Note: the PDK is modified. The flow below ran on ASAP7 with modified .lib files, in which the cells' delays, pin capacitances and power were randomly rescaled. The results are therefore not those of the original ASAP7. The other PDK files (.lef, .gds, wire RC) are unchanged.

[src/rtl/fc_mac_neuron.sv]
// Time-multiplexed fully-connected neuron: one signed x*w product per beat,
// accumulated over IN beats, optional ReLU, result on a valid/ready output.
module fc_mac_neuron #(
    parameter int WIDTH = 8,
    parameter int IN = 128,
    parameter int RELU = 1,
    localparam int OUT_WIDTH = 2 * WIDTH + $clog2(IN)
) (
    input  logic                 clk,
    input  logic                 rst,
    input  logic                 in_valid,
    output logic                 in_ready,
    input  logic [WIDTH-1:0]     in_x,
    input  logic [WIDTH-1:0]     in_w,
    output logic                 out_valid,
    input  logic                 out_ready,
    output logic [OUT_WIDTH-1:0] out_z
);

    localparam int CW = $clog2(IN);
    localparam int PW = 2 * WIDTH;
    localparam logic [CW-1:0] LAST = CW'(IN - 1);

    typedef enum logic [1:0] {ACC, DRAIN1, DRAIN2, OUT} state_t;

    state_t              state;
    state_t              state_next;
    logic [CW-1:0]       cnt;
    logic [PW-1:0]       prod;
    logic                prod_v;
    logic                prod_first;
    logic [OUT_WIDTH-1:0] acc;
    logic                accept;
    logic [PW-1:0]       x_ext;
    logic [PW-1:0]       w_ext;
    logic [OUT_WIDTH-1:0] prod_ext;

    assign accept   = in_valid && (state == ACC);
    assign x_ext    = {{WIDTH{in_x[WIDTH-1]}}, in_x};
    assign w_ext    = {{WIDTH{in_w[WIDTH-1]}}, in_w};
    assign prod_ext = {{(OUT_WIDTH - PW){prod[PW-1]}}, prod};

    always_comb begin
        state_next = state;
        in_ready   = 1'b0;
        case (state)
            ACC: begin
                in_ready = 1'b1;
                if (accept && (cnt == LAST)) state_next = DRAIN1;
            end
            DRAIN1: state_next = DRAIN2;
            DRAIN2: state_next = OUT;
            OUT: if (out_ready) state_next = ACC;
            default: state_next = ACC;
        endcase
    end

    always_ff @(posedge clk) begin
        if (rst) begin
            state      <= ACC;
            cnt        <= '0;
            prod       <= '0;
            prod_v     <= 1'b0;
            prod_first <= 1'b0;
            acc        <= '0;
            out_z      <= '0;
            out_valid  <= 1'b0;
        end else begin
            state  <= state_next;
            prod_v <= accept;
            if (accept) begin
                prod       <= x_ext * w_ext;
                prod_first <= (cnt == '0);
                cnt        <= (cnt == LAST) ? '0 : cnt + 1'b1;
            end
            // The first-element flag restarts the sum, so no clear cycle is needed.
            if (prod_v) acc <= (prod_first ? '0 : acc) + prod_ext;
            if (state == DRAIN2) begin
                out_z     <= ((RELU != 0) && acc[OUT_WIDTH-1]) ? '0 : acc;
                out_valid <= 1'b1;
            end else if ((state == OUT) && out_ready) begin
                out_valid <= 1'b0;
            end
        end
    end

endmodule

[config.mk]
export PLATFORM = asap7
export DESIGN_NAME = fc_mac_neuron
export DESIGN_NICKNAME = d
export VERILOG_FILES = /design/src/rtl/fc_mac_neuron.sv
export SDC_FILE = /design/constraint.sdc
export NUM_CORES = 1
export LEC_CHECK = 0
export ABC_CLOCK_PERIOD_IN_PS = 1245
export BUFFER_PORTS_ARGS = -buffer_cell BUFx2_ASAP7_75t_R
export CAP_MARGIN = 20
export CORE_MARGIN = 1
export CORE_UTILIZATION = 60
export CORNER = TC
export DETAILED_ROUTE_END_ITERATION = 6
export HOLD_SLACK_MARGIN = 5.0
export PLACE_DENSITY_LB_ADDON = 0.1
export REMOVE_ABC_BUFFERS = 1
export SLEW_MARGIN = 15
export SYNTH_ARGS = -nofsm -noshare
export SYNTH_HDL_FRONTEND = slang
export SYNTH_SLANG_ARGS = --single-unit
export TC_NLDM_LIB_FILES = /design/modified/asap7sc7p5t_AO_RVT_TT_nldm_211120.lib /design/modified/asap7sc7p5t_INVBUF_RVT_TT_nldm_220122.lib /design/modified/asap7sc7p5t_OA_RVT_TT_nldm_211120.lib /design/modified/asap7sc7p5t_SIMPLE_RVT_TT_nldm_211120.lib /design/modified/asap7sc7p5t_SEQ_RVT_TT_nldm_220123.lib
[constraint.sdc]
# times in ps, capacitances in fF
create_clock -name clk -period 1245 [get_ports clk]
set_input_delay 62.25 -clock clk [delete_from_list [all_inputs] [get_ports clk]]
set_output_delay 62.25 -clock clk [all_outputs]
set_load 3 [all_outputs]
[asap7_excerpts/config.mk]
# From asap7/config.mk (excerpt)
# A value set with ?= is a default, which the design's own settings replace.
export DONT_USE_CELLS          = *x1p*_ASAP7* *xp*_ASAP7*
export DONT_USE_CELLS          += SDF* ICG*
export IO_PLACER_H             ?= M4
export IO_PLACER_V             ?= M5
export PLACE_DENSITY ?= 0.60
export MIN_ROUTING_LAYER       ?= M2
export MIN_CLK_ROUTING_LAYER   ?= M4
export MAX_ROUTING_LAYER       ?= M7
[asap7_excerpts/tech.lef]
# From asap7/lef/asap7_tech_1x_201209.lef (excerpt)
LAYER M2
  TYPE ROUTING ;
  DIRECTION HORIZONTAL ;
  WIDTH 0.018 ;
  PITCH 0.045 0.036 ;
END M2
LAYER M3
  TYPE ROUTING ;
  DIRECTION VERTICAL ;
  PITCH 0.036 ;
  WIDTH 0.018 ;
END M3
LAYER M4
  TYPE ROUTING ;
  DIRECTION HORIZONTAL ;
  PITCH 0.048 ;
  WIDTH 0.024 ;
END M4
LAYER M5
  TYPE ROUTING ;
  DIRECTION VERTICAL ;
  PITCH 0.048 ;
  WIDTH 0.024 ;
END M5
LAYER M6
  TYPE ROUTING ;
  DIRECTION HORIZONTAL ;
  PITCH 0.064 ;
  WIDTH 0.032 ;
END M6
LAYER M7
  TYPE ROUTING ;
  DIRECTION VERTICAL ;
  PITCH 0.064 ;
  WIDTH 0.032 ;
  TYPE ROUTING ;
  DIRECTION VERTICAL ;
END M7
# From asap7/lef/asap7sc7p5t_28_R_1x_220121a.lef (excerpt)
SITE asap7sc7p5t
  CLASS CORE ;
  SIZE 0.054 BY 0.270 ;
END asap7sc7p5t
[asap7_excerpts/setRC.tcl]
# From asap7/setRC.tcl (excerpt)
# kohm/um and fF/um, for estimates until the routed wires are extracted.
set_layer_rc -layer M2 -resistance 4.62311E-02 -capacitance 1.84542E-01
set_layer_rc -layer M3 -resistance 3.63251E-02 -capacitance 1.53955E-01
set_layer_rc -layer M4 -resistance 2.03083E-02 -capacitance 1.89434E-01
set_layer_rc -layer M5 -resistance 1.93005E-02 -capacitance 1.71593E-01
set_layer_rc -layer M6 -resistance 1.18619E-02 -capacitance 1.76146E-01
set_layer_rc -layer M7 -resistance 1.25311E-02 -capacitance 1.47030E-01
set_wire_rc -signal -resistance 3.23151E-02 -capacitance 1.73323E-01
set_wire_rc -clock -resistance 5.13971E-02 -capacitance 1.44549E-01
[asap7_excerpts/modified/cells.lib]
/* modified .lib (not the original values) */
/* An excerpt, not the whole library; the values are the modified ones that the flow read. Cells:
   for some kinds of gate, the type with the most total area after synthesis (run 1). Some cells of
   the worst setup path after layout (run 1) are included. Some of that path's arcs have their delay
   table, with only the index points near the path's slews and loads. Where several tables fit an
   arc's edges, the slowest sets its delay; tables that set no delay on this path are left out.
   Further tables are examples, with their first few index points only. Units and nominal
   conditions, the same in each file, are given once. Everything else is left out. */
/* /design/modified/asap7sc7p5t_AO_RVT_TT_nldm_211120.lib (modified) */
library (asap7sc7p5t_AO_RVT_TT_nldm_211120) {
  delay_model : table_lookup;
  capacitive_load_unit (1,ff);
  leakage_power_unit : "1pW";
  time_unit : "1ps";
  voltage_unit : "1V";
  nom_voltage : 0.7;
  lu_table_template (delay_template_7x7_x1) {
    variable_1 : input_net_transition;
    variable_2 : total_output_net_capacitance;
  }
  cell (AO21x1_ASAP7_75t_R) {
    area : 0.08748;
    leakage_power () {
      value : 97.0664;
    }
    pin (Y) {
      direction : output;
      function : "(A1 * A2) + (B)";
    }
    pin (A1) {
      direction : input;
      capacitance : 0.383657;
    }
    pin (A2) {
      direction : input;
      capacitance : 0.393314;
    }
    pin (B) {
      direction : input;
      capacitance : 0.393809;
    }
  }
  cell (AO32x1_ASAP7_75t_R) {
    area : 0.11664;
    pin (Y) {
      direction : output;
      function : "(A1 * A2 * A3) + (B1 * B2)";
      timing () {
        related_pin : "A1";
        timing_sense : positive_unate;
        timing_type : combinational;
        when : "(A2 * A3 * B1 * !B2)";
        cell_fall (delay_template_7x7_x1) {
          index_1 ("10, 20");
          index_2 ("0.72, 1.44");
          values ( \
            "39.9432, 44.7579", \
            "43.4139, 48.2491" \
          );
        }
      }
    }
    pin (A1) {
      direction : input;
      capacitance : 0.346655;
    }
    pin (A2) {
      direction : input;
      capacitance : 0.287642;
    }
    pin (A3) {
      direction : input;
      capacitance : 0.321076;
    }
    pin (B1) {
      direction : input;
      capacitance : 0.305705;
    }
    pin (B2) {
      direction : input;
      capacitance : 0.276782;
    }
  }
}
/* /design/modified/asap7sc7p5t_INVBUF_RVT_TT_nldm_220122.lib (modified) */
library (asap7sc7p5t_INVBUF_RVT_TT_nldm_211120) {
  lu_table_template (delay_template_7x7_x1) {
    variable_1 : input_net_transition;
    variable_2 : total_output_net_capacitance;
  }
  cell (BUFx2_ASAP7_75t_R) {
    area : 0.0729;
    leakage_power () {
      value : 96.8625;
    }
    pin (Y) {
      direction : output;
      function : "A";
      timing () {
        related_pin : "A";
        timing_sense : positive_unate;
        timing_type : combinational;
        cell_fall (delay_template_7x7_x1) {
          index_1 ("5, 10");
          index_2 ("2.88, 5.76, 11.52, 23.04");
          values ( \
            "33.1373, 41.242, 56.1464, 85.1523", \
            "35.766, 43.8717, 58.7769, 87.8359" \
          );
        }
      }
    }
    pin (A) {
      direction : input;
      capacitance : 0.512908;
    }
  }
  cell (INVx1_ASAP7_75t_R) {
    area : 0.04374;
    leakage_power () {
      value : 48.0893;
    }
    pin (Y) {
      direction : output;
      function : "!A";
      timing () {
        related_pin : "A";
        timing_sense : negative_unate;
        timing_type : combinational;
        cell_rise (delay_template_7x7_x1) {
          index_1 ("20, 40, 80, 160");
          index_2 ("1.44, 2.88, 5.76");
          values ( \
            "21.376, 29.6304, 45.4405", \
            "28.978, 39.5305, 55.9467", \
            "39.3726, 54.237, 76.0474", \
            "53.6266, 74.2854, 104.679" \
          );
        }
      }
    }
    pin (A) {
      direction : input;
      capacitance : 0.51454;
    }
  }
}
/* /design/modified/asap7sc7p5t_OA_RVT_TT_nldm_211120.lib (modified) */
library (asap7sc7p5t_OA_RVT_TT_nldm_211120) {
  lu_table_template (delay_template_7x7_x1) {
    variable_1 : input_net_transition;
    variable_2 : total_output_net_capacitance;
  }
  cell (OA21x2_ASAP7_75t_R) {
    area : 0.10206;
    leakage_power () {
      value : 140.479;
    }
    pin (Y) {
      direction : output;
      function : "(A1 * B) + (A2 * B)";
    }
    pin (A1) {
      direction : input;
      capacitance : 0.399372;
    }
    pin (A2) {
      direction : input;
      capacitance : 0.421122;
    }
    pin (B) {
      direction : input;
      capacitance : 0.412311;
    }
  }
  cell (OA221x2_ASAP7_75t_R) {
    area : 0.23328;
    pin (Y) {
      direction : output;
      function : "(A1 * B1 * C) + (A1 * B2 * C) + (A2 * B1 * C) + (A2 * B2 * C)";
      timing () {
        related_pin : "C";
        timing_sense : positive_unate;
        timing_type : combinational;
        when : "(A1 * !A2 * B1 * !B2)";
        cell_fall (delay_template_7x7_x1) {
          index_1 ("5, 10, 20");
          index_2 ("1.44, 2.88");
          values ( \
            "28.1439, 32.2914", \
            "29.8878, 34.0297", \
            "33.9159, 38.0437" \
          );
        }
      }
    }
    pin (A1) {
      direction : input;
      capacitance : 0.623559;
    }
    pin (A2) {
      direction : input;
      capacitance : 0.668237;
    }
    pin (B1) {
      direction : input;
      capacitance : 0.610268;
    }
    pin (B2) {
      direction : input;
      capacitance : 0.65704;
    }
    pin (C) {
      direction : input;
      capacitance : 0.646649;
    }
  }
}
/* /design/modified/asap7sc7p5t_SIMPLE_RVT_TT_nldm_211120.lib (modified) */
library (asap7sc7p5t_SIMPLE_RVT_TT_nldm_211120) {
  lu_table_template (delay_template_7x7_x1) {
    variable_1 : input_net_transition;
    variable_2 : total_output_net_capacitance;
  }
  power_lut_template (power_template_7x7_x1) {
    variable_1 : input_transition_time;
    variable_2 : total_output_net_capacitance;
  }
  cell (AND2x2_ASAP7_75t_R) {
    area : 0.08748;
    leakage_power () {
      value : 152.782;
    }
    pin (Y) {
      direction : output;
      function : "(A * B)";
      timing () {
        related_pin : "A";
        timing_sense : positive_unate;
        timing_type : combinational;
        cell_rise (delay_template_7x7_x1) {
          index_1 ("5, 10");
          index_2 ("1.44, 2.88, 5.76");
          values ( \
            "16.8746, 19.9862, 25.3924", \
            "17.9264, 21.0287, 26.4557" \
          );
        }
      }
      internal_power () {
        related_pin : "B";
        rise_power (power_template_7x7_x1) {
          index_1 ("5, 10");
          index_2 ("1.44, 2.88, 5.76");
          values ( \
            "0.154085, 0.161061, 0.168204", \
            "0.151109, 0.158008, 0.165315" \
          );
        }
      }
    }
    pin (A) {
      direction : input;
      capacitance : 0.454326;
    }
    pin (B) {
      direction : input;
      capacitance : 0.494743;
    }
  }
  cell (FAx1_ASAP7_75t_R) {
    area : 0.20412;
    leakage_power () {
      value : 229.164;
    }
    pin (CON) {
      direction : output;
      function : "(!A * !B) + (!A * !CI) + (!B * !CI)";
      internal_power () {
        related_pin : "CI";
        when : "(!A * B)";
        rise_power (power_template_7x7_x1) {
          index_1 ("5, 10, 20");
          index_2 ("0.72, 1.44, 2.88");
          values ( \
            "0.115862, 0.116312, 0.116739", \
            "0.115043, 0.115439, 0.115963", \
            "0.112542, 0.113743, 0.114486" \
          );
        }
      }
    }
    pin (SN) {
      direction : output;
      function : "(A * B * !CI) + (A * !B * CI) + (!A * B * CI) + (!A * !B * !CI)";
    }
    pin (A) {
      direction : input;
      capacitance : 1.93658;
    }
    pin (B) {
      direction : input;
      capacitance : 2.11651;
    }
    pin (CI) {
      direction : input;
      capacitance : 1.58413;
    }
  }
  cell (MAJx2_ASAP7_75t_R) {
    area : 0.13122;
    pin (Y) {
      direction : output;
      function : "(A * B) + (A * C) + (B * C)";
      timing () {
        related_pin : "C";
        timing_sense : positive_unate;
        timing_type : combinational;
        when : "(!A * B)";
        cell_fall (delay_template_7x7_x1) {
          index_1 ("5, 10, 20, 40");
          index_2 ("1.44, 2.88, 5.76");
          values ( \
            "36.8595, 41.6894, 49.6517", \
            "39.0693, 43.905, 51.8662", \
            "42.9843, 47.8213, 55.7816", \
            "50.0776, 54.8993, 62.8841" \
          );
        }
      }
    }
    pin (A) {
      direction : input;
      capacitance : 0.633475;
    }
    pin (B) {
      direction : input;
      capacitance : 1.19537;
    }
    pin (C) {
      direction : input;
      capacitance : 1.01655;
    }
  }
  cell (NAND2x1_ASAP7_75t_R) {
    area : 0.08748;
    leakage_power () {
      value : 63.8648;
    }
    pin (Y) {
      direction : output;
      function : "(!A) + (!B)";
      timing () {
        related_pin : "A";
        timing_sense : negative_unate;
        timing_type : combinational;
        cell_rise (delay_template_7x7_x1) {
          index_1 ("5, 10");
          index_2 ("0.72, 1.44, 2.88");
          values ( \
            "14.1129, 18.1442, 26.007", \
            "16.4458, 20.6094, 28.446" \
          );
        }
      }
    }
    pin (A) {
      direction : input;
      capacitance : 0.930772;
    }
    pin (B) {
      direction : input;
      capacitance : 0.930911;
    }
  }
  cell (NOR2x1_ASAP7_75t_R) {
    area : 0.08748;
    leakage_power () {
      value : 73.8565;
    }
    pin (Y) {
      direction : output;
      function : "(!A * !B)";
      timing () {
        related_pin : "A";
        timing_sense : negative_unate;
        timing_type : combinational;
        cell_fall (delay_template_7x7_x1) {
          index_1 ("40, 80, 160");
          index_2 ("0.72, 1.44, 2.88");
          values ( \
            "19.5579, 23.7491, 30.3102", \
            "26.4453, 31.7612, 40.8223", \
            "35.7428, 43.0364, 55.3656" \
          );
        }
      }
    }
    pin (A) {
      direction : input;
      capacitance : 0.680925;
    }
    pin (B) {
      direction : input;
      capacitance : 0.691682;
    }
  }
  cell (OR3x1_ASAP7_75t_R) {
    area : 0.08748;
    leakage_power () {
      value : 93.8472;
    }
    pin (Y) {
      direction : output;
      function : "(A) + (B) + (C)";
      timing () {
        related_pin : "C";
        timing_sense : positive_unate;
        timing_type : combinational;
        cell_fall (delay_template_7x7_x1) {
          index_1 ("20, 40");
          index_2 ("0.72, 1.44, 2.88");
          values ( \
            "33.3439, 37.1871, 43.5275", \
            "37.2899, 41.171, 47.5553" \
          );
        }
      }
    }
    pin (A) {
      direction : input;
      capacitance : 0.461377;
    }
    pin (B) {
      direction : input;
      capacitance : 0.431388;
    }
    pin (C) {
      direction : input;
      capacitance : 0.431611;
    }
  }
  cell (TIELOx1_ASAP7_75t_R) {
    area : 0.04374;
    leakage_power () {
      value : 0.993354;
    }
    pin (L) {
      direction : output;
      function : "0";
    }
  }
  cell (XNOR2x2_ASAP7_75t_R) {
    area : 0.16038;
    leakage_power () {
      value : 262.556;
    }
    pin (Y) {
      direction : output;
      function : "(A * B) + (!A * !B)";
      timing () {
        related_pin : "A";
        timing_sense : positive_unate;
        timing_type : combinational;
        when : "B";
        cell_rise (delay_template_7x7_x1) {
          index_1 ("5, 10, 20");
          index_2 ("1.44, 2.88, 5.76");
          values ( \
            "19.4394, 22.72, 28.354", \
            "20.4643, 23.7446, 29.3796", \
            "22.46, 25.7294, 31.3435" \
          );
        }
      }
    }
    pin (A) {
      direction : input;
      capacitance : 0.953202;
    }
    pin (B) {
      direction : input;
      capacitance : 0.921541;
    }
  }
}
/* /design/modified/asap7sc7p5t_SEQ_RVT_TT_nldm_220123.lib (modified) */
library (asap7sc7p5t_SEQ_RVT_TT_nldm_220123) {
  lu_table_template (delay_template_7x7) {
    variable_1 : input_net_transition;
    variable_2 : total_output_net_capacitance;
  }
  power_lut_template (passive_power_template_7x1) {
    variable_1 : input_transition_time;
  }
  cell (DFFHQNx1_ASAP7_75t_R) {
    area : 0.2916;
    leakage_power () {
      value : 209.061;
    }
    pin (QN) {
      direction : output;
      function : "IQN";
      timing () {
        related_pin : "CLK";
        timing_sense : non_unate;
        timing_type : rising_edge;
        cell_rise (delay_template_7x7) {
          index_1 ("5, 10, 20");
          index_2 ("0.72, 1.44");
          values ( \
            "37.0396, 40.8892", \
            "38.4029, 42.2569", \
            "40.977, 44.832" \
          );
        }
      }
    }
    pin (CLK) {
      direction : input;
      capacitance : 0.441504;
      internal_power () {
        when : "(!D * !QN)";
        fall_power (passive_power_template_7x1) {
          index_1 ("5, 10");
          values ( \
            "0.384471, 0.382171" \
          );
        }
      }
    }
    pin (D) {
      direction : input;
      capacitance : 0.519704;
    }
    ff (IQN,IQNN) {
      clocked_on : "CLK";
      next_state : "!D";
    }
  }
}
(results with the modified .lib)
The excerpt's cells in the synthesized netlist (run 1)
{"lib_cell": "DFFHQNx1", "count": 73, "total_area_um2": 21.287}
{"lib_cell": "AND2x2", "count": 105, "total_area_um2": 9.185}
{"lib_cell": "FAx1", "count": 45, "total_area_um2": 9.185}
{"lib_cell": "XNOR2x2", "count": 51, "total_area_um2": 8.179}
{"lib_cell": "BUFx2", "count": 89, "total_area_um2": 6.488}
{"lib_cell": "INVx1", "count": 129, "total_area_um2": 5.642}
{"lib_cell": "OA21x2", "count": 54, "total_area_um2": 5.511}
{"lib_cell": "NAND2x1", "count": 53, "total_area_um2": 4.636}
{"lib_cell": "AO21x1", "count": 38, "total_area_um2": 3.324}
{"lib_cell": "NOR2x1", "count": 36, "total_area_um2": 3.149}
{"lib_cell": "MAJx2", "count": 21, "total_area_um2": 2.756}
{"lib_cell": "OR3x1", "count": 29, "total_area_um2": 2.537}
{"lib_cell": "AO32x1", "count": 10, "total_area_um2": 1.166}
{"lib_cell": "OA221x2", "count": 2, "total_area_um2": 0.467}
{"lib_cell": "TIELOx1", "count": 1, "total_area_um2": 0.044}
{"lib_cell": "types not in the excerpt (25)", "count": 208, "total_area_um2": 24.319}
{"lib_cell": "all cells", "count": 944, "total_area_um2": 107.877}

Cell delays on the worst setup path of the routed design (run 1)
Loads are pin plus wire capacitance. Wire resistance can move a delay away from a plain table lookup.
{"block": "layout_path_start", "path_type": "input port to flip-flop", "port_arrival_ps": 62.2}
{"lib_cell": "BUFx2", "arc": "A -> Y", "edge_in_out": "fall -> fall", "wire_delay_in_ps": 0.0, "input_slew_ps": 0.1, "fanout": 11, "output_load_fF": 8.38, "cell_delay_ps": 45.0}
{"lib_cell": "INVx1", "arc": "A -> Y", "edge_in_out": "fall -> rise", "wire_delay_in_ps": 1.0, "input_slew_ps": 52.7, "fanout": 5, "output_load_fF": 2.79, "cell_delay_ps": 43.4}
{"lib_cell": "NOR2x1", "arc": "A -> Y", "edge_in_out": "rise -> fall", "wire_delay_in_ps": 0.1, "input_slew_ps": 51.6, "fanout": 1, "output_load_fF": 2.23, "cell_delay_ps": 30.0}
{"lib_cell": "FAx1", "arc": "B -> CON", "edge_in_out": "fall -> rise", "wire_delay_in_ps": 0.2, "input_slew_ps": 31.7, "fanout": 1, "output_load_fF": 0.64, "cell_delay_ps": 38.3}
{"lib_cell": "FAx1", "arc": "CON -> SN", "edge_in_out": "rise -> fall", "wire_delay_in_ps": 0.0, "input_slew_ps": 48.3, "fanout": 1, "output_load_fF": 0.81, "cell_delay_ps": 27.3}
{"lib_cell": "INVx1", "arc": "A -> Y", "edge_in_out": "fall -> rise", "wire_delay_in_ps": 0.1, "input_slew_ps": 39.5, "fanout": 1, "output_load_fF": 2.15, "cell_delay_ps": 33.9}
{"lib_cell": "FAx1", "arc": "B -> SN", "edge_in_out": "rise -> fall", "wire_delay_in_ps": 0.1, "input_slew_ps": 40.4, "fanout": 1, "output_load_fF": 0.60, "cell_delay_ps": 61.3}
{"lib_cell": "INVx1", "arc": "A -> Y", "edge_in_out": "fall -> rise", "wire_delay_in_ps": 0.0, "input_slew_ps": 35.8, "fanout": 1, "output_load_fF": 2.21, "cell_delay_ps": 32.7}
{"lib_cell": "FAx1", "arc": "B -> CON", "edge_in_out": "rise -> fall", "wire_delay_in_ps": 0.1, "input_slew_ps": 39.7, "fanout": 1, "output_load_fF": 0.54, "cell_delay_ps": 33.8}
{"lib_cell": "FAx1", "arc": "CON -> SN", "edge_in_out": "fall -> rise", "wire_delay_in_ps": 0.0, "input_slew_ps": 35.8, "fanout": 1, "output_load_fF": 0.58, "cell_delay_ps": 26.6}
{"lib_cell": "INVx1", "arc": "A -> Y", "edge_in_out": "rise -> fall", "wire_delay_in_ps": 0.0, "input_slew_ps": 47.4, "fanout": 1, "output_load_fF": 2.21, "cell_delay_ps": 31.8}
{"lib_cell": "FAx1", "arc": "B -> CON", "edge_in_out": "fall -> rise", "wire_delay_in_ps": 0.1, "input_slew_ps": 36.8, "fanout": 4, "output_load_fF": 4.28, "cell_delay_ps": 79.9}
{"lib_cell": "FAx1", "arc": "CON -> SN", "edge_in_out": "rise -> fall", "wire_delay_in_ps": 0.0, "input_slew_ps": 127.9, "fanout": 5, "output_load_fF": 3.43, "cell_delay_ps": 72.0}
{"lib_cell": "OA22x2", "arc": "A1 -> Y", "edge_in_out": "fall -> fall", "wire_delay_in_ps": 0.2, "input_slew_ps": 140.4, "fanout": 1, "output_load_fF": 0.76, "cell_delay_ps": 52.2}
{"lib_cell": "OA221x2", "arc": "C -> Y", "edge_in_out": "fall -> fall", "wire_delay_in_ps": 0.1, "input_slew_ps": 14.3, "fanout": 1, "output_load_fF": 0.61, "cell_delay_ps": 29.2}
{"lib_cell": "OR3x1", "arc": "B -> Y", "edge_in_out": "fall -> fall", "wire_delay_in_ps": 0.0, "input_slew_ps": 14.8, "fanout": 2, "output_load_fF": 2.14, "cell_delay_ps": 38.6}
{"lib_cell": "MAJx2", "arc": "C -> Y", "edge_in_out": "fall -> fall", "wire_delay_in_ps": 0.2, "input_slew_ps": 23.5, "fanout": 1, "output_load_fF": 1.13, "cell_delay_ps": 43.2}
{"lib_cell": "MAJx2", "arc": "C -> Y", "edge_in_out": "fall -> fall", "wire_delay_in_ps": 0.1, "input_slew_ps": 20.0, "fanout": 2, "output_load_fF": 2.12, "cell_delay_ps": 45.2}
{"lib_cell": "MAJx2", "arc": "C -> Y", "edge_in_out": "fall -> fall", "wire_delay_in_ps": 0.2, "input_slew_ps": 23.9, "fanout": 1, "output_load_fF": 1.10, "cell_delay_ps": 43.2}
{"lib_cell": "MAJx2", "arc": "C -> Y", "edge_in_out": "fall -> fall", "wire_delay_in_ps": 0.1, "input_slew_ps": 20.9, "fanout": 2, "output_load_fF": 1.43, "cell_delay_ps": 43.2}
{"lib_cell": "OR3x1", "arc": "C -> Y", "edge_in_out": "fall -> fall", "wire_delay_in_ps": 0.1, "input_slew_ps": 20.2, "fanout": 1, "output_load_fF": 0.59, "cell_delay_ps": 32.7}
{"lib_cell": "AO32x1", "arc": "A1 -> Y", "edge_in_out": "fall -> fall", "wire_delay_in_ps": 0.0, "input_slew_ps": 12.2, "fanout": 1, "output_load_fF": 0.71, "cell_delay_ps": 40.6}
{"block": "layout_path_end", "arrival_ps": 989.2, "required_ps": 1341.1, "slack_ps": 351.9}

(results with the modified .lib)
==> out/qor.yml, run 1 <==
status:
  status: "finished clean"
die:
  initial_core_util: 0.6113
  die_w_um: 15.41
  dieArea_sq_um: 237.4
  design.core.area_sq_um: 176.5
  io_pins: 45
  dieHeight_um: 15.41
  rows: 49
synthesis:
  yosys.area.top_type: "DFFHQNx1"
  async_flop_share: 0
  yosysTopAreaCellShare: 0.1973
  syn_area_sq_um: 107.9
  synth_ff_type: "DFFHQNx1"
  postSynthAreaPerCell_sq_um: 0.1143
  ys_ff_latch: 73
  synth_cells: 944
  yosysWarnings: 1
  ys_seq_area_frac: 0.1973
  synthTopCellsByArea: "DFFHQNx1 20%, AND2x2 8.5%, FAx1 8.5%"
  synth_cell_type_count: 40
clock_tree:
  clk_pin_slew_ps: 37
  hold_buffers: 1
  cts_tree: "built"
  post_cts_resized: 0
  cts_root_buf: "BUFx4"
  worstSkewPairLatency_ps: 103
  cts_made_buffers: 9
  cts_max_level: 3
  postCtsSetupBuffers: 0
  cts_sinks: 73
  clock_path_buffers: 2
final_layout:
  fin_util: 0.6159
  drive_above_1_share: 0.4160
  nFillCells: 1000
  fin_nets: 971
  antennaDiodeCount: 0
  stdcell_area_sq_um: 108.7
  finalNonFillerCells: 1009
  area_growth_pct: 0.7434
global_routing:
  overflow: 0
  grt_pass1_wl_um: 3161
  grt_pass1_vias: 7035
  gr-usage-m2: 0.2175
  top_usage_layer: "M2"
  track_usage: 0.09701
  grt_use_m3: 0.2130
  grt.m4_usage: 0.01712
  grt_max_degree: 53
placement:
  gp_congestion: 0.5414
  dp_cells: 992
  placed_area_sq_um: 106.9
  portBuffers: 43
  dp.final_hpwl_um: 1418
routing:
  wl_um: 1857
  final_antenna_net_count: 0
  drt_iter0_markers: 170
  routedWlPerCell_um: 1.840
  drc: 0
  vias: 7273
  first_pass_iters: 4
  vias_per_cell: 7.208
timing:
  finalCritPeriodShare: 0.7173
  finalHoldViolCount: 0
  slew_violations: 0
  finalSetupViolCount: 0
  rsz0062_at_grt: "no"
  worst_pin_slew_ps: 214.9
  finalClockSkew_ps: 6.867
  max_freq_ghz: 1.120
  setup-tns-final_ps: 0
  fin_crit_ps: 893.1
  slew_headroom: 0.3286
power_and_ir_drop:
  power_leakage_nw: 86.39
  clock_power_share: 0.155
  p_comb_frac: 0.588
  intPower_uw: 137.1
  powerDensity_nw_per_um2: 2368
  finalPower_uw: 257.4
  ir_drop_mv: 0.6801
  p_switching_uw: 120.1
  switching_share: 0.4668
  p_seq_frac: 0.257
critical_path:
  r2r_start: "prod_first"
  crit_arrival_ps: 989
  rrSetupSlack_ps: 613
  r2r_end: "acc[21]"
  path_class: "input pin to flop"
  crit_required_ps: 1341
  critPathLaunchType: "input pin"
  worst-path-max-fanout: 11
  timing.reg2reg.worst_path_depth: 13
  startpoint: "in_w[7]"
  end_kind: "flop"
flow_run:
  drv_cap: 0
worst_hold_path:
  hold_class: "input pin to flop"
  whs_path_depth: 4
  min_to: "state[0]"
  hold_path_startpoint: "out_ready"
-- flip-flops by register name, indices dropped and copies added (netlist names) --
name / cells
out_valid: 1
prod_v: 1
state: 2
prod_first: 1
prod: 16
cnt: 7
acc: 23
out_z: 22
-- area by class of cell --
cell class | instances | area (sq um) | area share
Multi-Input combinational cell | 645 | 73.67 | 0.6779
Tap cell | 98 | 2.858 | 0.02629
Sequential cell | 73 | 21.29 | 0.1959
Timing Repair Buffer | 46 | 3.383 | 0.03112
Clock buffer | 11 | 1.312 | 0.01207
Tie cell | 1 | 0.04374 | 0.0004025
Clock inverter | 5 | 0.3937 | 0.003622
Inverter | 130 | 5.730 | 0.05272
-- kinds of logic (layout without fill, tap and decap cells) --
kind of cell,after synthesis,in the layout,synth area share
fa+ha+maj,66,66,0.1107
simple gates,325,325,0.2698
compound gates,186,186,0.2014
xor+xnor,68,68,0.1011
flops,73,73,0.1973
buf+inv,225,192,0.1193
other cells,1,1,0.0004055
-- power by group through the flow --
| stage | Combinational, mW | Sequential [mW] | Clock, mW |
|---|---|---|---|
| floorplan | 0.134 | 0.0672 | 0 |
| global route | 0.162 | 0.0670 | 0.0425 |
| finish | 0.151 | 0.0661 | 0.0400 |
| global placement | 0.149 | 0.0678 | 0 |
| CTS | 0.152 | 0.0659 | 0.0403 |
| detailed placement | 0.151 | 0.0681 | 0 |
-- worst max path at each step --
stage	endpoint	cells after the start
floorplan	prod[14]	18
global placement	prod[14]	19
detailed placement	prod[14]	19
CTS	prod[14]	19
global route	prod[14]	19
finish	prod[14]	19
-- critical path, stage by stage --
cell and delay, ps:
BUFx2 45, INVx1 43, NOR2x1 30, FAx1 66, INVx1 34, FAx1 61, INVx1 33, FAx1 60
INVx1 32, FAx1 152, OA22x2 52, OA221x2 29, OR3x1 39, MAJx2 43, MAJx2 45, MAJx2 43
MAJx2 43, OR3x1 33, AO32x1 41
-- metal layers --
layer  part of all wire  routed length (um)
M5                0.015                  28
M6                    0                   0
M7                    0                   0
M2                 0.39                 721
M3                 0.54                 999
M4                0.057                 106
-- metrics by stage --
step           hold WS, ps  worst slack (ps)
3_3_place_gp         57.87             276.6
2_1_floorplan        56.63             382.1
5_1_grt              18.00             311.1
3_5_place_dp         60.62             253.5
4_1_cts              18.97             358.9
6_report             21.96             351.9
-- placed cells by master, fill, tap and decap left out, drive strengths merged, types with 3 or more instances in the layout --
cell type  instances
AND2             105
AND3              48
AND4              10
AND5               4
AO21              38
AO22               3
AO221              9
AO31               3
AO32              10
AOI21             10
AOI211             8
BUF               57
DFFHQN            73
FA                45
INV              135
MAJ               21
NAND2             53
NOR2              36
OA21              54
OA211             28
OA22               3
OA31               3
OAI21             10
OAI22              3
OR2               26
OR3               29
OR4                9
XNOR2             51
XOR2              17
-- cell usage after synthesis, drive strengths merged, types with 3 or more instances --
master  count
BUF        95
OR4         9
OA21       54
AO22        3
DFFHQN     73
OA211      28
XOR2       17
INV       130
OR2        26
AO31        3
OR3        29
AND5        4
AO21       38
FA         45
AND3       48
AND4       10
AO221       9
OAI21      10
MAJ        21
AOI211      8
OA22        3
NOR2       36
NAND2      53
AO32       10
AND2      105
XNOR2      51
OAI22       3
AOI21      10
OA31        3
No activity file was read; power rests on OpenSTA's default activity.
==> inputs of run 2 (changes only) <==
--- a/config.mk
+++ b/config.mk
@@ -5,7 +5,8 @@
 export SDC_FILE = /design/constraint.sdc
 export NUM_CORES = 1
 export LEC_CHECK = 0
-export ABC_CLOCK_PERIOD_IN_PS = 1245
+export ABC_AREA = 1
+export ABC_CLOCK_PERIOD_IN_PS = 850
 export BUFFER_PORTS_ARGS = -buffer_cell BUFx2_ASAP7_75t_R
 export CAP_MARGIN = 20
 export CORE_MARGIN = 1
==> constraint.sdc (replaced) <==
# times in ps, capacitances in fF
create_clock -name clk -period 850 [get_ports clk]
set_input_delay 42.5 -clock clk [delete_from_list [all_inputs] [get_ports clk]]
set_output_delay 42.5 -clock clk [all_outputs]
set_load 3 [all_outputs]
(results with the modified .lib)
==> run 2 against run 1 <==
  * Utilization decreased by 0.17 points
  * Via count decreased by 13%
  * Clock power is 62% higher
  * Combinational power rose by 55%
  * Cell count decreased by 2.6%
  * Die area decreased by 4.4%
  * Worst hold slack got worse by 3.8 ps
  * Critical path type unchanged
  * Highest routed layer unchanged
==> out/qor.yml, run 2 <==
synthesis:
  async_flop_share: 0  # unchanged
  yosys.area.top_type: "DFFHQNx1"
  yosysTopAreaCellShare: 0.2077  # +0.01039
  yosysWarnings: 1  # unchanged
  synthTopCellsByCount: "176 x INVx1, 77 x BUFx2, 76 x AND2x2, 73 x DFFHQNx1, 65 x OA21x2"
  synth_cell_type_count: 40  # unchanged
  postSynthAreaPerCell_sq_um: 0.1124  # -1.7%
  ys_seq_area_frac: 0.2077  # +0.01039
  ys_ff_latch: 73  # unchanged
  syn_area_sq_um: 102.5  # -5.0%
  synth_most_common_cell: "INVx1"
  synthTopCellsByArea: "DFFHQNx1 21%, XOR2x2 9.7%, FAx1 9.0%"
  synth_ff_type: "DFFHQNx1"
  synth_cells: 912  # -3.4%
routing:
  drt_iter0_markers: 141  # -17%
  routedWlPerCell_um: 1.538  # -16%
  vias_per_cell: 6.434  # -11%
  vias: 6325  # -13%
  wl_um: 1512  # -19%
  drc: 0  # unchanged
  first_pass_iters: 3  # -1
  final_antenna_net_count: 0  # unchanged
die:
  dieArea_sq_um: 227.1  # -4.4%
  design.core.area_sq_um: 168.7  # -4.4%
  rows: 48  # -2.0%
  dieHeight_um: 15.07  # -2.2%
  die_w_um: 15.07  # -2.2%
  io_pins: 45  # unchanged
  initial_core_util: 0.6076  # -0.003706
clock_tree:
  cts_tree: "built"
  clock_path_buffers: 2  # unchanged
  clk_pin_slew_ps: 36  # about the same
  postCtsSetupBuffers: 0  # unchanged
  cts_sinks: 73  # unchanged
  post_cts_resized: 0  # unchanged
  cts_made_buffers: 9  # unchanged
  worstSkewPairLatency_ps: 102  # about the same
  cts_root_buf: "BUFx4"
  cts_max_level: 3  # unchanged
global_routing:
  overflow: 0  # unchanged
  grt_max_degree: 61  # +15%
  grt_pass1_wl_um: 2664  # -16%
  track_usage: 0.08593  # -0.01108
  grt_pass1_vias: 6209  # -12%
final_layout:
  fin_nets: 948  # -2.4%
  nFillCells: 946  # -5.4%
  fin_util: 0.6142  # -0.001686
  top_register: "acc"
  drive_above_1_share: 0.3687  # -0.04737
  area_growth_pct: 1.081
  final_common_cell: "INVx1"
  antennaDiodeCount: 0  # unchanged
  finalNonFillerCells: 983  # -2.6%
  largest_reg_flops: 23  # unchanged
  stdcell_area_sq_um: 103.6  # -4.7%
  layout_common_cells: "175 x INVx1, 76 x AND2x2, 73 x DFFHQNx1"
  reg_top3: "acc: 23 flops, out_z: 22 flops, prod: 16 flops"
placement:
  dp_slack_ps: 38.63  # -214.9 ps
  dp.final_hpwl_um: 1202  # -15%
  portBuffers: 43  # unchanged
  placed_area_sq_um: 101.2  # -5.3%
  dp_cells: 963  # -2.9%
  gp_congestion: 0.5362  # -0.96%
worst_hold_path:
  hold_class: "input pin to flop"
  whs_path_depth: 4  # unchanged
  hold_path_startpoint: "out_ready"
  min_to: "out_valid"
timing:
  finalSetupViolCount: 0  # unchanged
  hold_ws_ps: 18.11  # -3.845 ps
  max_freq_ghz: 1.429
  slew_headroom: 0.2814  # -0.04718
  fin_crit_ps: 699.8
  finalClockSkew_ps: 6.958  # +0.09140 ps
  rsz0062_at_grt: "no"
  worst_slack_ps: 150.2  # -201.7 ps
  finalCritPeriodShare: 0.8233
  finalHoldViolCount: 0  # unchanged
  worst_pin_slew_ps: 230.0  # +15.10 ps
  slew_violations: 0  # unchanged
  setup-tns-final_ps: 0  # unchanged
critical_path:
  r2r_start: "prod_first"
  rrSetupSlack_ps: 313  # -300 ps
  cpMaxStageDelayCell: "FAx1"
  timing.reg2reg.worst_path_depth: 16  # +3
  path_buf_inv: 6  # +1
  cp_slowest_stage_delay_ps: 111  # -41 ps
  crit_arrival_ps: 787  # -202 ps
  end_kind: "flop"
  critPathLaunchType: "input pin"
  r2r_end: "acc[22]"
  worst-path-max-fanout: 7  # -4
  crit_chain: "BUFx2 > NAND2x2 > INVx1 > FAx1 > INVx1 > FAx1 > INVx1 > FAx1 > INVx1 > FAx1 > NOR2x1 > INVx1 > OA211x2 > AOI21x1 > AOI21x1 > NOR2x1 > OAI22x1 > OAI21x1 > NOR2x2 > NOR2x2"
  crit_required_ps: 937  # -404 ps
  path_class: "input pin to flop"
  crit_family: "adder cells"
  crit_top_cell: "INVx1"
flow_run:
  drv_cap: 0  # unchanged
power_and_ir_drop:
  finalPower_uw: 385.4  # +50%
  ir_drop_mv: 0.9846  # +45%
  power_leakage_nw: 79.57  # -7.9%
  powerDensity_nw_per_um2: 3720  # +57%
status:
  status: "finished clean"
-- run 2: per-layer routing --
| metal | vias up | wire length, um | track usage |
|---|---|---|---|
| M1 | 2607 | - | - |
| M2 | 3489 | 604 | 0.1909 |
| M3 | 201 | 793 | 0.1864 |
| M4 | 28 | 86 | 0.01792 |
| M5 | 0 | 28 | 0.01866 |
| M6 | 0 | 0 | 0 |
| M7 | - | 0 | 0 |
-- run 2: cell families (layout without fill, tap and decap cells) --
| group | count (synthesis) | after routing | share of synthesized area |
|---|---|---|---|
| compound gates | 213 | 213 | 0.2178 |
| xor+xnor | 79 | 79 | 0.1251 |
| fa+ha+maj | 46 | 46 | 0.09091 |
| buf+inv | 272 | 247 | 0.1509 |
| flops | 73 | 73 | 0.2077 |
| other cells | 1 | 1 | 0.0004268 |
| simple gates | 228 | 228 | 0.2071 |
-- run 2: layout make-up --
type	instances	area [sq um]	share of cell area
Clock buffer	12	1.735	0.01675
Clock inverter	3	0.2479	0.002393
Inverter	183	8.209	0.07924
Multi-Input combinational cell	566	65.68	0.6341
Sequential cell	73	21.29	0.2055
Tap cell	96	2.799	0.02702
Tie cell	1	0.04374	0.0004222
Timing Repair Buffer	49	3.587	0.03462
-- run 2: how the worst max path moves through the flow --
stage,startpoint,to,slack [ps],depth (start not counted)
after floorplan,in_x[7],prod[13],146,19
after global placement,in_x[7],prod[13],55,20
after detailed placement,in_x[7],prod[14],39,20
after CTS,in_x[7],prod[14],146,20
after global routing,in_x[7],prod[15],109,21
final,in_x[7],prod[14],150,20
-- run 2: worst register-to-register path: cells and delay by family (launching register included) --
kind,cells,stage delay (ps)
fa+ha+maj,1,66
flops,1,98
simple gates,8,193
compound gates,7,170
-- run 2: report_power, final --
part | total (mW) | switching, mW | internal, mW | leakage, nW
Clock | 0.0647 | 0.0350 | 0.0297 | 1.92
Combinational | 0.234 | 0.138 | 0.0962 | 62.9
Sequential | 0.0863 | 0.00762 | 0.0786 | 14.8
-- run 2: timing repair --
action,4_1_cts,5_1_grt
hold endpoints to repair,7,0
hold buffers,5,0
setup endpoints to repair,0,0
==> inputs of run 3 (changes only) <==
--- a/config.mk
+++ b/config.mk
@@ -6,7 +6,7 @@
 export NUM_CORES = 1
 export LEC_CHECK = 0
 export ABC_AREA = 1
-export ABC_CLOCK_PERIOD_IN_PS = 850
+export ABC_CLOCK_PERIOD_IN_PS = 670
 export BUFFER_PORTS_ARGS = -buffer_cell BUFx2_ASAP7_75t_R
 export CAP_MARGIN = 20
 export CORE_MARGIN = 1
==> constraint.sdc (replaced) <==
# times in ps, capacitances in fF
create_clock -name clk -period 670 [get_ports clk]
set_input_delay 33.5 -clock clk [delete_from_list [all_inputs] [get_ports clk]]
set_output_delay 33.5 -clock clk [all_outputs]
set_load 3 [all_outputs]
(results with the modified .lib)
==> run 3 against run 2 <==
  * Non-clock buffer count grew 60
  * Largest power group unchanged
  * Sequential power grew 26%
  * Cell count grew 6.2%
  * Final area grew 6.5%
  * Register-to-register slack lost 180 ps
  * Highest routed layer unchanged
  * Flip-flop and latch count is the same
  * Critical path type unchanged
  * Utilization grew 4.0 points
  * First-iteration DRC count shrank 6.4%
==> out/qor.yml, run 3 (synthesis results as in run 2) <==
routing:
  vias_per_cell: 6.330  # -1.6%
  drc: 0  # unchanged
  final_antenna_net_count: 0  # unchanged
  routedWlPerCell_um: 1.520  # -1.2%
  first_pass_iters: 4  # +1
  drt_iter0_markers: 132  # -6.4%
  wl_um: 1587  # +5.0%
  vias: 6608  # +4.5%
timing:
  slew_violations: 0  # unchanged
  finalSetupViolCount: 0  # unchanged
  fin_crit_ps: 653.5
  slew_headroom: 0.2385  # -0.04284
  worst_pin_slew_ps: 243.7  # +13.71 ps
  finalCritPeriodShare: 0.9754
  finalClockSkew_ps: 6.698  # -0.2605 ps
  rsz0062_at_grt: "yes"
  max_freq_ghz: 1.530
  finalHoldViolCount: 0  # unchanged
final_layout:
  top_register: "acc"
  fin_nets: 1008  # +6.3%
  final_common_cell: "INVx1"
  layout_common_cells: "170 x INVx1, 73 x DFFHQNx1, 71 x AND2x2"
  stdcell_area_sq_um: 110.3  # +6.5%
  reg_top3: "acc: 23 flops, out_z: 22 flops, prod: 16 flops"
  area_growth_pct: 7.639
  antennaDiodeCount: 0  # unchanged
  largest_reg_flops: 23  # unchanged
  fin_util: 0.6540  # +0.03985
  drive_above_1_share: 0.4167  # +0.04801
clock_tree:
  cts_made_buffers: 9  # unchanged
  cts_sinks: 73  # unchanged
  cts_root_buf: "BUFx4"
  clk_pin_slew_ps: 36  # about the same
  worstSkewPairLatency_ps: 101  # about the same
  clock_path_buffers: 2  # unchanged
  cts_max_level: 3  # unchanged
  cts_tree: "built"
global_routing:
  track_usage: 0.08845  # +0.002522
  overflow: 0  # unchanged
  grt_pass1_wl_um: 2755  # +3.4%
  grt_pass1_vias: 6490  # +4.5%
  grt_max_degree: 61  # unchanged
critical_path:
  cp_slowest_stage_delay_ps: 95  # -16 ps
  crit_family: "adder cells"
  worst-path-max-fanout: 5  # -2
  crit_required_ps: 756  # -181 ps
  crit_arrival_ps: 740  # -47 ps
  end_kind: "flop"
  cpMaxStageDelayCell: "FAx1"
  crit_chain: "BUFx12f > BUFx6f > AND2x4 > FAx1 > INVx1 > FAx1 > INVx1 > FAx1 > INVx1 > FAx1 > NAND2x1 > NAND2x1 > NOR2x1 > AND3x1 > AOI211x1 > INVx1 > AOI21x1 > OA21x2 > INVx2 > AO21x1 > AND3x1"
  critPathLaunchType: "input pin"
  path_buf_inv: 7  # +1
  path_class: "input pin to flop"
placement:
  placed_area_sq_um: 105.8  # +4.5%
  portBuffers: 43  # unchanged
  gp_congestion: 0.5420  # +1.1%
  dp.final_hpwl_um: 1271  # +5.7%
power_and_ir_drop:
  ir_drop_mv: 1.333  # +35%
  power_leakage_nw: 86.33  # +8.5%
  powerDensity_nw_per_um2: 4740  # +27%
die:
  io_pins: 45  # unchanged
  initial_core_util: 0.6076  # unchanged
  dieArea_sq_um: 227.1  # unchanged
  rows: 48  # unchanged
  design.core.area_sq_um: 168.7  # unchanged
  die_w_um: 15.07  # unchanged
  dieHeight_um: 15.07  # unchanged
status:
  status: "finished clean"
worst_hold_path:
  hold_class: "input pin to flop"
flow_run:
  drv_cap: 0  # unchanged
## run 3: cell types whose count changed in the layout (fill, tap and decap cells not counted), moves of 2 or more
cell and delta:
INVx1 -5, BUFx6f +7, INVx2 +4, INVx3 +2, AND2x4 +5, BUFx2 -6
AND2x2 -5, BUFx3 +55, BUFx12f +3
## run 3: worst paths after layout
check                  start   endpoint  cells past startpoint  slack (ps)
setup / recovery     in_x[5]   prod[13]                     21          16
hold / removal           rst  out_valid                      3          14
setup reg to reg  prod_first    acc[22]                     16         129
hold reg to reg      prod[2]    prod[2]                      1          46
## run 3: worst register-to-register path, stage by stage, from the launching register on
cell and delay (ps):
DFFHQNx1 96, NAND2x1 70, FAx1 66, AND2x2 35, NOR2x1 10, NOR2x1 13
OAI21x1 24, NOR3x1 19, NOR2x1 18, OAI21x1 20, AOI21x1 35, OAI21x1 23
AOI21x1 35, OAI21x1 20, OAI21x1 17, NOR2x1 17, NOR2x1 12
## run 3: repair_timing
item                                    CTS  global route
setup buffers                             0             9
hold endpoints to repair                  8             1
pin swaps                                 3            37
endpoints found under the setup margin    2             4
resized for setup                         0            34
cloned                                    0             0
hold buffers                              6             1
## run 3: area by class of cell
type                            instances  area (sq um)
Timing Repair Buffer                  109         9.885
Clock inverter                          4        0.3208
Inverter                              183         8.296
Fill cell                             957         58.35
Sequential cell                        73         21.29
Clock buffer                           12         1.589
Multi-Input combinational cell        566         66.09
Tap cell                               96         2.799
Tie cell                                1       0.04374
## run 3: layer usage
layer	GRT usage	vias up	wire, um
M1	-	2726	-
M2	0.1882	3662	605
M3	0.2010	188	873
M4	0.01601	32	80
M5	0.01884	0	27
M6	0	0	0
M7	0	-	0
## run 3: where the power goes
part	switching (mW)	internal [mW]	total, mW
logic	0.188	0.148	0.335
clock network	0.0437	0.0343	0.0781
registers	0.00967	0.0998	0.109
## run 3: through the flow
stage	setup TNS [ps]	setup WS, ps	power [mW]	hold WS (ps)	cells
after global placement	-431.8	-91.61	0.4338	46.07	1012
final	0	16.48	0.5228	14.11	1044
after floorplan	-60.19	-24.53	0.3836	32.29	823
after CTS	0	0.5516	0.5159	5.906	1034
after detailed placement	-596.2	-110.5	0.4389	46.56	1012
after global routing	-39.73	-17.68	0.5529	11.89	1044
